$ cat src/rtl/k423_if_bpu_upd_queue.sv
// In-order queue of in-flight branch predictions; pops on EX resolve and drives
// the predictor update port one cycle later with the next saturating-counter value.
`ifndef CORE_ADDR_W
`define CORE_ADDR_W 32
`endif

module k423_if_bpu_upd_queue #(
   parameter int DEPTH  = 4,
   parameter int ADDR_W = `CORE_ADDR_W
) (
   input  logic                       clk_i,
   input  logic                       rst_n_i,
   input  logic                       flush_i,
   input  logic                       prd_vld_i,
   output logic                       prd_rdy_o,
   input  logic [ADDR_W-1:0]          prd_pc_i,
   input  logic                       prd_tkn_i,
   input  logic [1:0]                 prd_sat_cnt_i,
   input  logic                       rsv_vld_i,
   input  logic                       rsv_tkn_i,
   input  logic [ADDR_W-1:0]          rsv_pc_i,
   output logic                       upd_vld_o,
   output logic                       upd_tkn_o,
   output logic [ADDR_W-1:0]          upd_src_pc_o,
   output logic [1:0]                 upd_sat_cnt_o,
   output logic                       mispred_o,
   output logic                       pc_err_o,
   output logic [$clog2(DEPTH):0]     cnt_o
);

   localparam int AW = $clog2(DEPTH);
   localparam int PW = AW + 1;

   // Handshake: a push transfers on a clock edge where prd_vld_i && prd_rdy_o;
   // prd_rdy_o depends only on registered pointers, never on same-cycle inputs.

   logic [ADDR_W-1:0] mem_pc  [DEPTH];
   logic              mem_tkn [DEPTH];
   logic [1:0]        mem_sat [DEPTH];

   logic [PW-1:0]     wr_ptr;
   logic [PW-1:0]     rd_ptr;
   logic              full;
   logic              empty;
   logic [ADDR_W-1:0] head_pc;
   logic              head_tkn;
   logic [1:0]        head_sat;
   logic              hit;
   logic              mis;
   logic              push;

   function automatic logic [1:0] sat_next(input logic [1:0] sat, input logic tkn);
      logic [1:0] res;
      res = sat;
      if (tkn) begin
         if (sat != 2'b11) res = sat + 2'd1;
      end else begin
         if (sat != 2'b00) res = sat - 2'd1;
      end
      return res;
   endfunction

   always_comb begin
      full      = (wr_ptr[AW] != rd_ptr[AW]) && (wr_ptr[AW-1:0] == rd_ptr[AW-1:0]);
      empty     = (wr_ptr == rd_ptr);
      head_pc   = mem_pc[rd_ptr[AW-1:0]];
      head_tkn  = mem_tkn[rd_ptr[AW-1:0]];
      head_sat  = mem_sat[rd_ptr[AW-1:0]];
      hit       = rsv_vld_i && !empty && (rsv_pc_i == head_pc);
      mis       = hit && (rsv_tkn_i != head_tkn);
      // Flush and mispredict both squash younger work, so a same-cycle push is dropped.
      push      = prd_vld_i && !full && !flush_i && !mis;
      prd_rdy_o = !full;
      cnt_o     = wr_ptr - rd_ptr;
   end

   always_ff @(posedge clk_i or negedge rst_n_i) begin
      if (!rst_n_i) begin
         wr_ptr <= '0;
         rd_ptr <= '0;
      end else begin
         if (push) wr_ptr <= wr_ptr + PW'(1);
         if (flush_i || mis) rd_ptr <= wr_ptr;
         else if (hit)       rd_ptr <= rd_ptr + PW'(1);
      end
   end

   always_ff @(posedge clk_i) begin
      if (push) begin
         mem_pc[wr_ptr[AW-1:0]]  <= prd_pc_i;
         mem_tkn[wr_ptr[AW-1:0]] <= prd_tkn_i;
         mem_sat[wr_ptr[AW-1:0]] <= prd_sat_cnt_i;
      end
   end

   always_ff @(posedge clk_i or negedge rst_n_i) begin
      if (!rst_n_i) begin
         upd_vld_o     <= 1'b0;
         upd_tkn_o     <= 1'b0;
         upd_src_pc_o  <= '0;
         upd_sat_cnt_o <= 2'b00;
         mispred_o     <= 1'b0;
         pc_err_o      <= 1'b0;
      end else begin
         upd_vld_o <= hit;
         mispred_o <= mis;
         pc_err_o  <= rsv_vld_i && !hit;
         if (hit) begin
            upd_tkn_o     <= rsv_tkn_i;
            upd_src_pc_o  <= head_pc;
            upd_sat_cnt_o <= sat_next(head_sat, rsv_tkn_i);
         end
      end
   end

endmodule

$ cat config.mk
export PLATFORM = asap7
export DESIGN_NAME = k423_if_bpu_upd_queue
export DESIGN_NICKNAME = d
export VERILOG_FILES = /design/src/rtl/k423_if_bpu_upd_queue.sv
export SDC_FILE = /design/constraint.sdc
export NUM_CORES = 1
export LEC_CHECK = 0
export BUFFER_PORTS_ARGS = -buffer_cell BUFx4_ASAP7_75t_R
export CELL_PAD_IN_SITES_DETAIL_PLACEMENT = 1
export CELL_PAD_IN_SITES_GLOBAL_PLACEMENT = 1
export CORE_UTILIZATION = 52
export CORNER = TC
export CTS_BUF_LIST = BUFx2_ASAP7_75t_R
export DETAILED_ROUTE_END_ITERATION = 10
export PLACE_DENSITY_LB_ADDON = 0.1
export SLEW_MARGIN = 20
export SYNTH_ARGS = -nofsm -noshare
export SYNTH_HDL_FRONTEND = slang
export SYNTH_SLANG_ARGS = --single-unit
$ cat constraint.sdc
# times in ps, capacitances in fF
create_clock -name clk_i -period 667 [get_ports clk_i]
set_input_delay 33.35 -clock clk_i [delete_from_list [all_inputs] [get_ports clk_i]]
set_output_delay 33.35 -clock clk_i [all_outputs]
set_load 5 [all_outputs]
==> results of run 1 <==
-- cell families after synthesis --
| logic type | share of synthesized area (%) |
|---|---|
| fa+ha+maj | 0.3378 |
| flops | 41.63 |
| compound gates | 23.78 |
| simple gates | 19.73 |
| xor+xnor | 2.787 |
| other cells | 0.03167 |
| buf+inv | 11.71 |
-- state kept, by name (all words and copies together) (netlist names) --
register and cells:
mem_pc 128, mem_sat 8, mem_tkn 4, mispred_o 1, pc_err_o 1, rd_ptr 3
upd_sat_cnt_o 2, upd_src_pc_o 32, upd_tkn_o 1, upd_vld_o 1, wr_ptr 3
-- synthesized netlist by cell type (all sizes together) --
cell	count
OAI22	1
MAJ	2
AND5	6
TIEHI	1
NAND2	72
AND2	15
AOI211	1
FA	1
OR3	145
AO211	6
AOI21	4
AND4	6
NOR2	30
OA33	1
DFFHQN	140
AND3	6
OA211	53
NAND3	4
AOI22	7
XOR2	10
OR2	10
DFFASRHQN	44
OR4	6
XNOR2	14
OA21	176
OAI21	3
OA22	4
BUF	78
AO22	1
INV	195
AO21	49
-- placed cells by master (no fill, tap or decap), types with 6 or more instances in the layout --
| master | Yosys | routed |
|---|---|---|
| AND2x2 | 15 | 15 |
| AOI22x1 | 7 | 7 |
| BUFx3 | 20 | 14 |
| TIEHIx1 | 1 | 44 |
| BUFx4 | 0 | 114 |
| NAND2x1 | 72 | 72 |
| OR3x1 | 145 | 145 |
| AO21x1 | 49 | 49 |
| AO211x2 | 6 | 6 |
| NOR2x1 | 26 | 26 |
| DFFASRHQNx1 | 44 | 44 |
| DFFHQNx1 | 140 | 140 |
| INVx1 | 194 | 195 |
| BUFx2 | 39 | 107 |
| OR4x1 | 6 | 6 |
| XNOR2x2 | 14 | 14 |
| OA21x2 | 176 | 176 |
| OA211x2 | 53 | 53 |
| OR2x2 | 10 | 10 |
| XOR2x2 | 10 | 10 |
| AND5x1 | 6 | 6 |
-- stage by stage --
step                      hold WS (ps)  setup slack (ps)  instance area [um^2]
after floorplan                  12.19             214.5                 140.0
after global placement           56.43             114.6                 149.2
after CTS                       0.1189             102.5                 158.6
after global routing           0.01388             77.99                 159.3
after detailed placement         55.14             108.6                 149.2
final                            5.630             58.68                 159.3
-- worst register-to-register path: cells and delay by family, from the launching register on --
kind	cells	stage delay (ps)
and+or+nand+nor	5	299
AOI/OAI and AO/OA	3	80
DFF	1	90
xor gates and xnor gates	1	35
buffers and inverters	2	89
-- cell type report --
cell class	count	area share [%]
multi-input combinational	633	40.43
sequential	184	36.09
clock buffer	18	0.8236
clock inverter	14	1.428
timing repair buffer	220	12.46
tap	120	2.196
tie	44	1.208
inverter	195	5.363
-- final timing paths --
kind / to / slack [ps] / cells after the start
max: mem_pc[2][10]$_DFFE_PP_ / 59 / 11
max in group asynchronous: wr_ptr[1]$_DFFE_PN0P_ / 588 / 4
min in group asynchronous: upd_src_pc_o[11]$_DFFE_PN0P_ / 19 / 4
min: mem_pc[1][7]$_DFFE_PP_ / 6 / 4
max reg2reg: mem_pc[2][10]$_DFFE_PP_ / 59 / 11
min reg2reg: upd_src_pc_o[9]$_DFFE_PN0P_ / 56 / 1
-- routing by layer --
layer  global-route usage [%]  vias up
M1                          -     3953
M2                      30.63     5821
M3                      23.23      556
M4                      2.652       58
M5                      2.013        0
M6                          0        0
M7                          0        -
-- power groups by stage --
stage	registers (uW)	clock network [uW]	logic (uW)
2_1_floorplan	623	0	713
3_3_place_gp	630	0	800
3_5_place_dp	632	0	807
4_1_cts	616	171	818
5_1_grt	623	180	857
6_report	616	171	821
==> flow_summary_export.csv, run 1 <==
group,metric,value,unit
synth,synth_top_area_cell,"DFFHQNx1",
global_route,grt_util_all_layers,11.96,%
route,m2_length,1429,um
sta,slew_viol_final,0,
sta,worst_pin_slew,207.2,ps
synth,yosysWarnings,1,
worst_setup_path,rr_startpoint,"rd_ptr[1]$_DFFE_PN0P_",
worst_setup_path,critPathMaxFanout,95,
global_route,grt_pass1_wl,5122,um
worst_setup_path,critPathCaptureType,"flop",
worst_setup_path,criticalPathCategory,"flop to flop",
run_status,status,"finished, final reports clean",
sta,hold_viol,0,
sta,slew_headroom,35.25,%
route,dr.pass1.iters,4,
floorplan,ios,115,
worst_setup_path,path_buf_inv,2,
sta,fin_crit_sh,91.20,%
power,p_int,1008,uW
finish,fin_cells,1428,
synth,ys_types,39,
worst_setup_path,cp_top_family,"simple AND/OR/NAND/NOR gates",
route,vias,10390,
finish,regArea,57.50,um^2
sta,post-route-min-period,608.3,ps
floorplan,fp.dieH,18.30,um
synth,yosys.area.top_type_share,29.55,%
clock_tree,clk_latency,93,ps
power,ir_drop,3.819,mV
finish,fill_cells,2026,
synth,synthCells,1091,
route,wire_per_inst,2.347,um
global_route,grt_pass1_vias,9555,
worst_setup_path,crit_chain,"BUFx6f, NOR2x1, AO21x1, AO21x1, XNOR2x2, AND3x1, AND4x1, AND3x4, BUFx10, OR3x1, OA21x2",
finish,nets,1369,
clock_tree,post-cts-setup-buffer-count,0,
power,powerDensity,10100,nW/um^2
job,drv_cap,0,
floorplan,fp.dieW,18.30,um
place,dpl.cell_count,1307,
sta,skew,11.36,ps
sta,rsz0062_at_grt,"false",
sta,fin_tns_setup,0,ps
route,top_layer,"M5",
clock_tree,cts_resized,0,
route,drc,0,
clock_tree,cts_tree,"done",
global_route,grt_remaining_overflow,0,
worst_setup_path,cp_slowest_stage_delay,90,ps
clock_tree,cts_buffers,17,
finish,multi_input_area,64.41,um^2
clock_tree,path_clk_slew,51,ps
place,placement.io_buffers,114,
worst_setup_path,arrival,683,ps
synth,synth_area_per_cell,0.1266,um^2
route,wl_m4,299,um
synth,ys_ff_latch,184,
place,dp.final_hpwl,2160,um
floorplan,coreArea,263.3,um^2
route,finalWirelength,3352,um
power,p_leak,0.1340,uW
clock_tree,cts_hold_buffers,79,
place,gp_congestion,0.5600,
route,drt.antenna.violating_nets,0,
route,drtIter0Drc,129,
floorplan,rows,60,
clock_tree,clock-sinks,184,
clock_tree,htree_num_levels,4,
worst_setup_path,crit_start,"rd_ptr[1]$_DFFE_PN0P_",
hold_path,hp-class,"input pin to flop",
sta,max_freq,1644,MHz
clock_tree,cts_root_buffer,"BUFx2",
worst_setup_path,startpoint_type,"flop",
floorplan,die_area,334.8,um^2
power,pwr-share-comb,51.1,%
finish,drive_above_1_share,41.97,%
synth,synth_area,138.1,um^2
global_route,grt_max_degree,96,
finish,antenna_cells,0,
power,p_sw_share,37.31,%
finish,synthToLayoutAreaGrowth,15.34,%
floorplan,floorplan.initialDensity,52.46,%
clock_tree,cts.path.max_buffers,2,
worst_setup_path,required,742,ps
power,clkPwrFrac,10.6,%
worst_setup_path,crit_path_frequent_cell,"AO21x1",
power,p_switching,600.0,uW
route,wl_m3,1566,um
power,seqPwrFrac,38.3,%
sta,setup_violations,0,
synth,ys_seq_area_share,41.63,%
synth,yosys-top-cells-area,"DFFHQNx1, OA21x2, DFFASRHQNx1",
worst_setup_path,worst_path_max_delay_cell,"DFFASRHQNx1",
finish,finish.utilization,60.50,%
route,vias_per_cell,7.275,
hold_path,min_from,"prd_pc_i[7]",
power,power.total,1608,uW
No activity file was read; power rests on OpenSTA's default activity.
==> inputs of run 2 (changes only) <==
Settings changed: CORE_MARGIN set to 2.5, CORE_UTILIZATION 52 to 48, PLACE_DENSITY set to 0.83, PLACE_DENSITY_LB_ADDON 0.1 to unset.
Clock period 667 ps to 644 ps, I/O delays scaled along.
==> flow_summary_export.csv, run 2 (same netlist as run 1, synthesis figures left out) <==
group,metric,value,unit
finish,antenna_cells,0,
floorplan,fp.dieH,21.96,um
place,gp_congestion,0.5501,
finish,nets,1368,
power,pwr-share-comb,51.5,%
route,drt.antenna.violating_nets,0,
hold_path,hp-class,"input pin to asynchronous set/reset pin",
route,drc,0,
global_route,grt_max_degree,101,
finish,fin_cells,1431,
worst_setup_path,required,735,ps
sta,slew_headroom,37.11,%
sta,fin_crit_sh,96.51,%
sta,hold_slack,6.497,ps
run_status,status,"finished, final reports clean",
route,vias,10290,
place,place_area,150.1,um^2
power,p_leak,0.1347,uW
route,vias_per_cell,7.192,
route,finalWirelength,3530,um
floorplan,rows,62,
sta,rsz0062_at_grt,"false",
power,p_sw_share,37.04,%
floorplan,floorplan.initialDensity,48.82,%
worst_setup_path,crit_start,"rd_ptr[1]$_DFFE_PN0P_",
global_route,grt_pass1_wl,5313,um
clock_tree,clock-sinks,184,
finish,largest_reg_flops,128,
sta,setup_ws,22.48,ps
floorplan,ios,115,
power,p_int,1046,uW
sta,setup_violations,0,
floorplan,coreArea,282.9,um^2
sta,max_freq,1609,MHz
clock_tree,path_clk_slew,52,ps
power,seqPwrFrac,38.6,%
floorplan,fp.dieW,21.96,um
finish,layout_common_cells,"INVx1, OA21x2, OR3x1",
clock_tree,cts.path.max_buffers,2,
job,drv_cap,0,
sta,worst_pin_slew,201.3,ps
sta,hold_viol,0,
sta,skew,9.656,ps
route,dr.pass1.iters,4,
finish,drive_above_1_share,42.00,%
power,powerDensity,10450,nW/um^2
finish,layout_commonest_cell,"INVx1",
worst_setup_path,critPathMaxFanout,48,
sta,post-route-min-period,621.5,ps
clock_tree,cts_resized,0,
clock_tree,htree_num_levels,4,
power,ir_drop,3.756,mV
floorplan,die_area,482.4,um^2
route,drtIter0Drc,212,
global_route,grt_pass1_vias,9528,
sta,fin_tns_setup,0,ps
place,dpl.cell_count,1315,
sta,slew_viol_final,0,
worst_setup_path,startpoint_type,"flop",
global_route,grt_remaining_overflow,0,
power,clkPwrFrac,9.9,%
worst_setup_path,rr_startpoint,"rd_ptr[1]$_DFFE_PN0P_",
worst_setup_path,criticalPathCategory,"flop to flop",
route,wire_per_inst,2.467,um
clock_tree,cts_root_buffer,"BUFx2",
worst_setup_path,arrival,712,ps
clock_tree,cts_tree,"done",
worst_setup_path,critPathCaptureType,"flop",
place,post-place-ws,42.27,ps
clock_tree,cts_buffers,17,
power,p_switching,615.6,uW
finish,synthToLayoutAreaGrowth,15.08,%
clock_tree,clk_latency,93,ps
place,dp.final_hpwl,2425,um
finish,fin_area,159.0,um^2
place,placement.io_buffers,114,
global_route,grt_util_all_layers,8.708,%
run 2: timing repair:
action                                 CTS  global route
setup buffers                            0             0
hold buffers                            82             2
endpoints found under the hold margin  192             3
run 2: worst paths after layout:
| check | end | slack, ps | cells after the start |
|---|---|---|---|
| setup / recovery | mem_pc[2][8]$_DFFE_PP_ | 22 | 10 |
| setup reg to reg | mem_pc[2][8]$_DFFE_PP_ | 22 | 10 |
| hold / removal | upd_src_pc_o[13]$_DFFE_PN0P_ | 6 | 3 |
| hold reg to reg | upd_src_pc_o[27]$_DFFE_PN0P_ | 56 | 1 |
| min in group clk_i | pc_err_o$_DFF_PN0_ | 9 | 5 |
| max in group asynchronous | wr_ptr[0]$_DFFE_PN0P_ | 584 | 3 |
run 2: critical path, cell delays in order, from the launching register on:
cell         delay [ps]
DFFASRHQNx1         125
BUFx3                61
AND2x2               28
AO211x2              29
AND3x1               27
OA211x2              26
AND5x1               39
AND4x1               39
AND3x4               69
NOR2x2               91
OA21x2               53
run 2: through the flow:
stage,util (%),power (uW)
6_report,56.18,1662
5_1_grt,56.18,1717
4_1_cts,56.13,1662
3_5_place_dp,53.06,1500
3_3_place_gp,53.06,1489
2_1_floorplan,-,1383
run 2: cell type report:
cell class	instances	area [um^2]
tap	124	3.616
tie	44	1.925
multi-input combinational	633	64.41
clock buffer	17	1.239
timing repair buffer	219	20.24
fill	2075	124.0
clock inverter	15	1.487
sequential	184	57.50
inverter	195	8.544
run 2: power groups by stage:
| stage | Sequential (uW) | Clock [uW] | Combinational, uW |
|---|---|---|---|
| 6_report | 641 | 165 | 855 |
| 5_1_grt | 649 | 176 | 892 |
| 4_1_cts | 641 | 167 | 853 |
| 3_5_place_dp | 658 | 0 | 842 |
| 3_3_place_gp | 656 | 0 | 833 |
| 2_1_floorplan | 645 | 0 | 738 |
run 2: metal layers:
metal	GRT usage (%)	part of all wire (%)	wire length (um)	up-vias
M6	0	0	0	0
M7	0	0	0	-
M4	2.352	9.4	332	68
M3	17.18	47	1658	541
M5	1.904	2.6	92	0
M2	20.81	41	1447	5732
M1	-	-	-	3951
==> inputs of run 3 (changes only) <==
Settings changed: CELL_PAD_IN_SITES_DETAIL_PLACEMENT 1 to unset, CELL_PAD_IN_SITES_GLOBAL_PLACEMENT 1 to unset, CORE_UTILIZATION 48 to 61, PLACE_DENSITY 0.83 to 0.84.
==> flow_summary_export.csv, run 3 (same netlist as run 1, synthesis figures left out) <==
group,metric,value,unit
clock_tree,cts.path.max_buffers,2,
clock_tree,htree_num_levels,4,
place,dpl.cell_count,1293,
sta,setup_ws,38.62,ps
clock_tree,clk_latency,91,ps
clock_tree,post-cts-setup-buffer-count,0,
power,powerDensity,10370,nW/um^2
sta,skew,9.978,ps
hold_path,hold-path-endpoint,"mem_pc[3][6]$_DFFE_PP_",
worst_setup_path,critPathCaptureType,"flop",
finish,layout_commonest_cell,"INVx1",
power,p_leak,0.1332,uW
route,wl_m3,1415,um
sta,fin_tns_setup,0,ps
run_status,status,"finished, final reports clean",
route,wire_per_inst,2.226,um
finish,largest_reg_flops,128,
route,vias_per_cell,7.300,
worst_setup_path,rr_startpoint,"rd_ptr[1]$_DFFE_PN0P_",
finish,antenna_cells,0,
global_route,grt_max_degree,115,
worst_setup_path,regToRegSetupSlack,39,ps
clock_tree,cts_root_buffer,"BUFx2",
clock_tree,cts_tree,"done",
clock_tree,clock-sinks,184,
floorplan,coreArea,218.1,um^2
floorplan,rows,54,
route,finalWirelength,3150,um
worst_setup_path,rr_worst_depth,10,
sta,setup_violations,0,
worst_setup_path,criticalPathCategory,"flop to flop",
finish,drive_above_1_share,41.93,%
floorplan,die_area,401.9,um^2
route,drc,0,
finish,fill_cells,1132,
hold_path,holdPathStages,4,
worst_setup_path,required,716,ps
floorplan,fp.dieW,20.05,um
finish,layout_common_cells,"INVx1, OA21x2, OR3x1",
place,post-place-ws,99.51,ps
sta,slew_viol_final,0,
route,drtIter0Drc,281,
clock_tree,cts_resized,0,
route,m2_length,1214,um
worst_setup_path,arrival,677,ps
power,power.total,1640,uW
finish,synthToLayoutAreaGrowth,14.49,%
sta,worst_pin_slew,209.0,ps
route,drt.antenna.violating_nets,0,
job,drv_cap,0,
route,wl_m4,424,um
place,gp_congestion,0.5713,
worst_setup_path,startpoint_type,"flop",
worst_setup_path,reg2reg_to,"wr_ptr[2]$_DFFE_PN0P_",
worst_setup_path,cp_slowest_stage_delay,84,ps
place,placement.io_buffers,114,
global_route,grt_util_all_layers,9.162,%
finish,nets,1368,
power,ir_drop,3.547,mV
sta,hold_viol,0,
clock_tree,cts_buffers,17,
floorplan,floorplan.initialDensity,63.34,%
clock_tree,path_clk_slew,48,ps
finish,finish.utilization,72.52,%
floorplan,fp.dieH,20.05,um
hold_path,min_from,"prd_pc_i[6]",
sta,slew_headroom,34.67,%
worst_setup_path,worst_path_max_delay_cell,"DFFASRHQNx1",
sta,max_freq,1652,MHz
sta,post-route-min-period,605.4,ps
hold_path,hp-class,"input pin to flop",
route,dr.pass1.iters,4,
global_route,grt_remaining_overflow,0,
global_route,grt_pass1_vias,8934,
floorplan,ios,115,
route,top_layer,"M5",
worst_setup_path,crit_chain,"BUFx6f, AND2x2, AO211x2, AO21x1, AOI22x1, AND5x1, AND4x1, AND3x4, NOR2x2, XNOR2x2",
worst_setup_path,critPathMaxFanout,78,
place,dp.final_hpwl,2097,um
global_route,grt_pass1_wl,4795,um
sta,fin_crit_sh,94.00,%
sta,rsz0062_at_grt,"false",
route,vias,10330,
finish,fin_cells,1415,
-- run 3: per-stage QoR --
stage / area [um^2] / hold WS, ps
6_report: 158.1 / 6.158
5_1_grt: 158.1 / 0.02066
3_3_place_gp: 148.7 / 55.55
4_1_cts: 156.7 / 0.05126
2_1_floorplan: 140.0 / 11.04
3_5_place_dp: 148.7 / 55.28
-- run 3: routing by layer --
| layer | vias to the layer above | track usage, % |
|---|---|---|
| M7 | - | 0 |
| M6 | 0 | 0 |
| M5 | 0 | 2.418 |
| M4 | 75 | 2.521 |
| M3 | 799 | 16.92 |
| M2 | 5504 | 22.89 |
| M1 | 3951 | - |
-- run 3: final cells by class --
class	instances	area (um^2)	share of cell area [%]
clock inverters	15	1.691	1.069
clock buffers	17	1.239	0.7836
inverters	195	8.544	5.402
flip-flops and latches	184	57.50	36.36
tie cells	44	1.925	1.217
repair buffers	219	19.68	12.45
multi-input cells	633	64.41	40.73
well taps	108	3.149	1.991
-- run 3: repair_timing --
action / CTS / global route
hold buffers: 70 / 20
setup endpoints to repair: 0 / 0
hold endpoints to repair: 191 / 58
-- run 3: critical path, delay by kind of cell (launching register included) --
kind | cells | cell delay, ps
flops | 1 | 84
compound gates | 3 | 71
xor+xnor | 1 | 49
buf+inv | 1 | 42
simple gates | 5 | 269
-- run 3: how the worst max path moves through the flow --
stage | end | start | slack (ps)
after global routing | wr_ptr[2]$_DFFE_PN0P_ | rd_ptr[1]$_DFFE_PN0P_ | 49
after CTS | wr_ptr[2]$_DFFE_PN0P_ | rd_ptr[1]$_DFFE_PN0P_ | 90
after floorplan | mem_pc[1][0]$_DFFE_PP_ | rd_ptr[1]$_DFFE_PN0P_ | 191
after global placement | wr_ptr[2]$_DFFE_PN0P_ | rd_ptr[1]$_DFFE_PN0P_ | 100
after detailed placement | wr_ptr[2]$_DFFE_PN0P_ | rd_ptr[1]$_DFFE_PN0P_ | 100
final | wr_ptr[2]$_DFFE_PN0P_ | rd_ptr[1]$_DFFE_PN0P_ | 39
-- run 3: power breakdown --
part,switching (uW),internal [uW]
sequential,73.8,562
combinational,403,439
clock,125,38.4
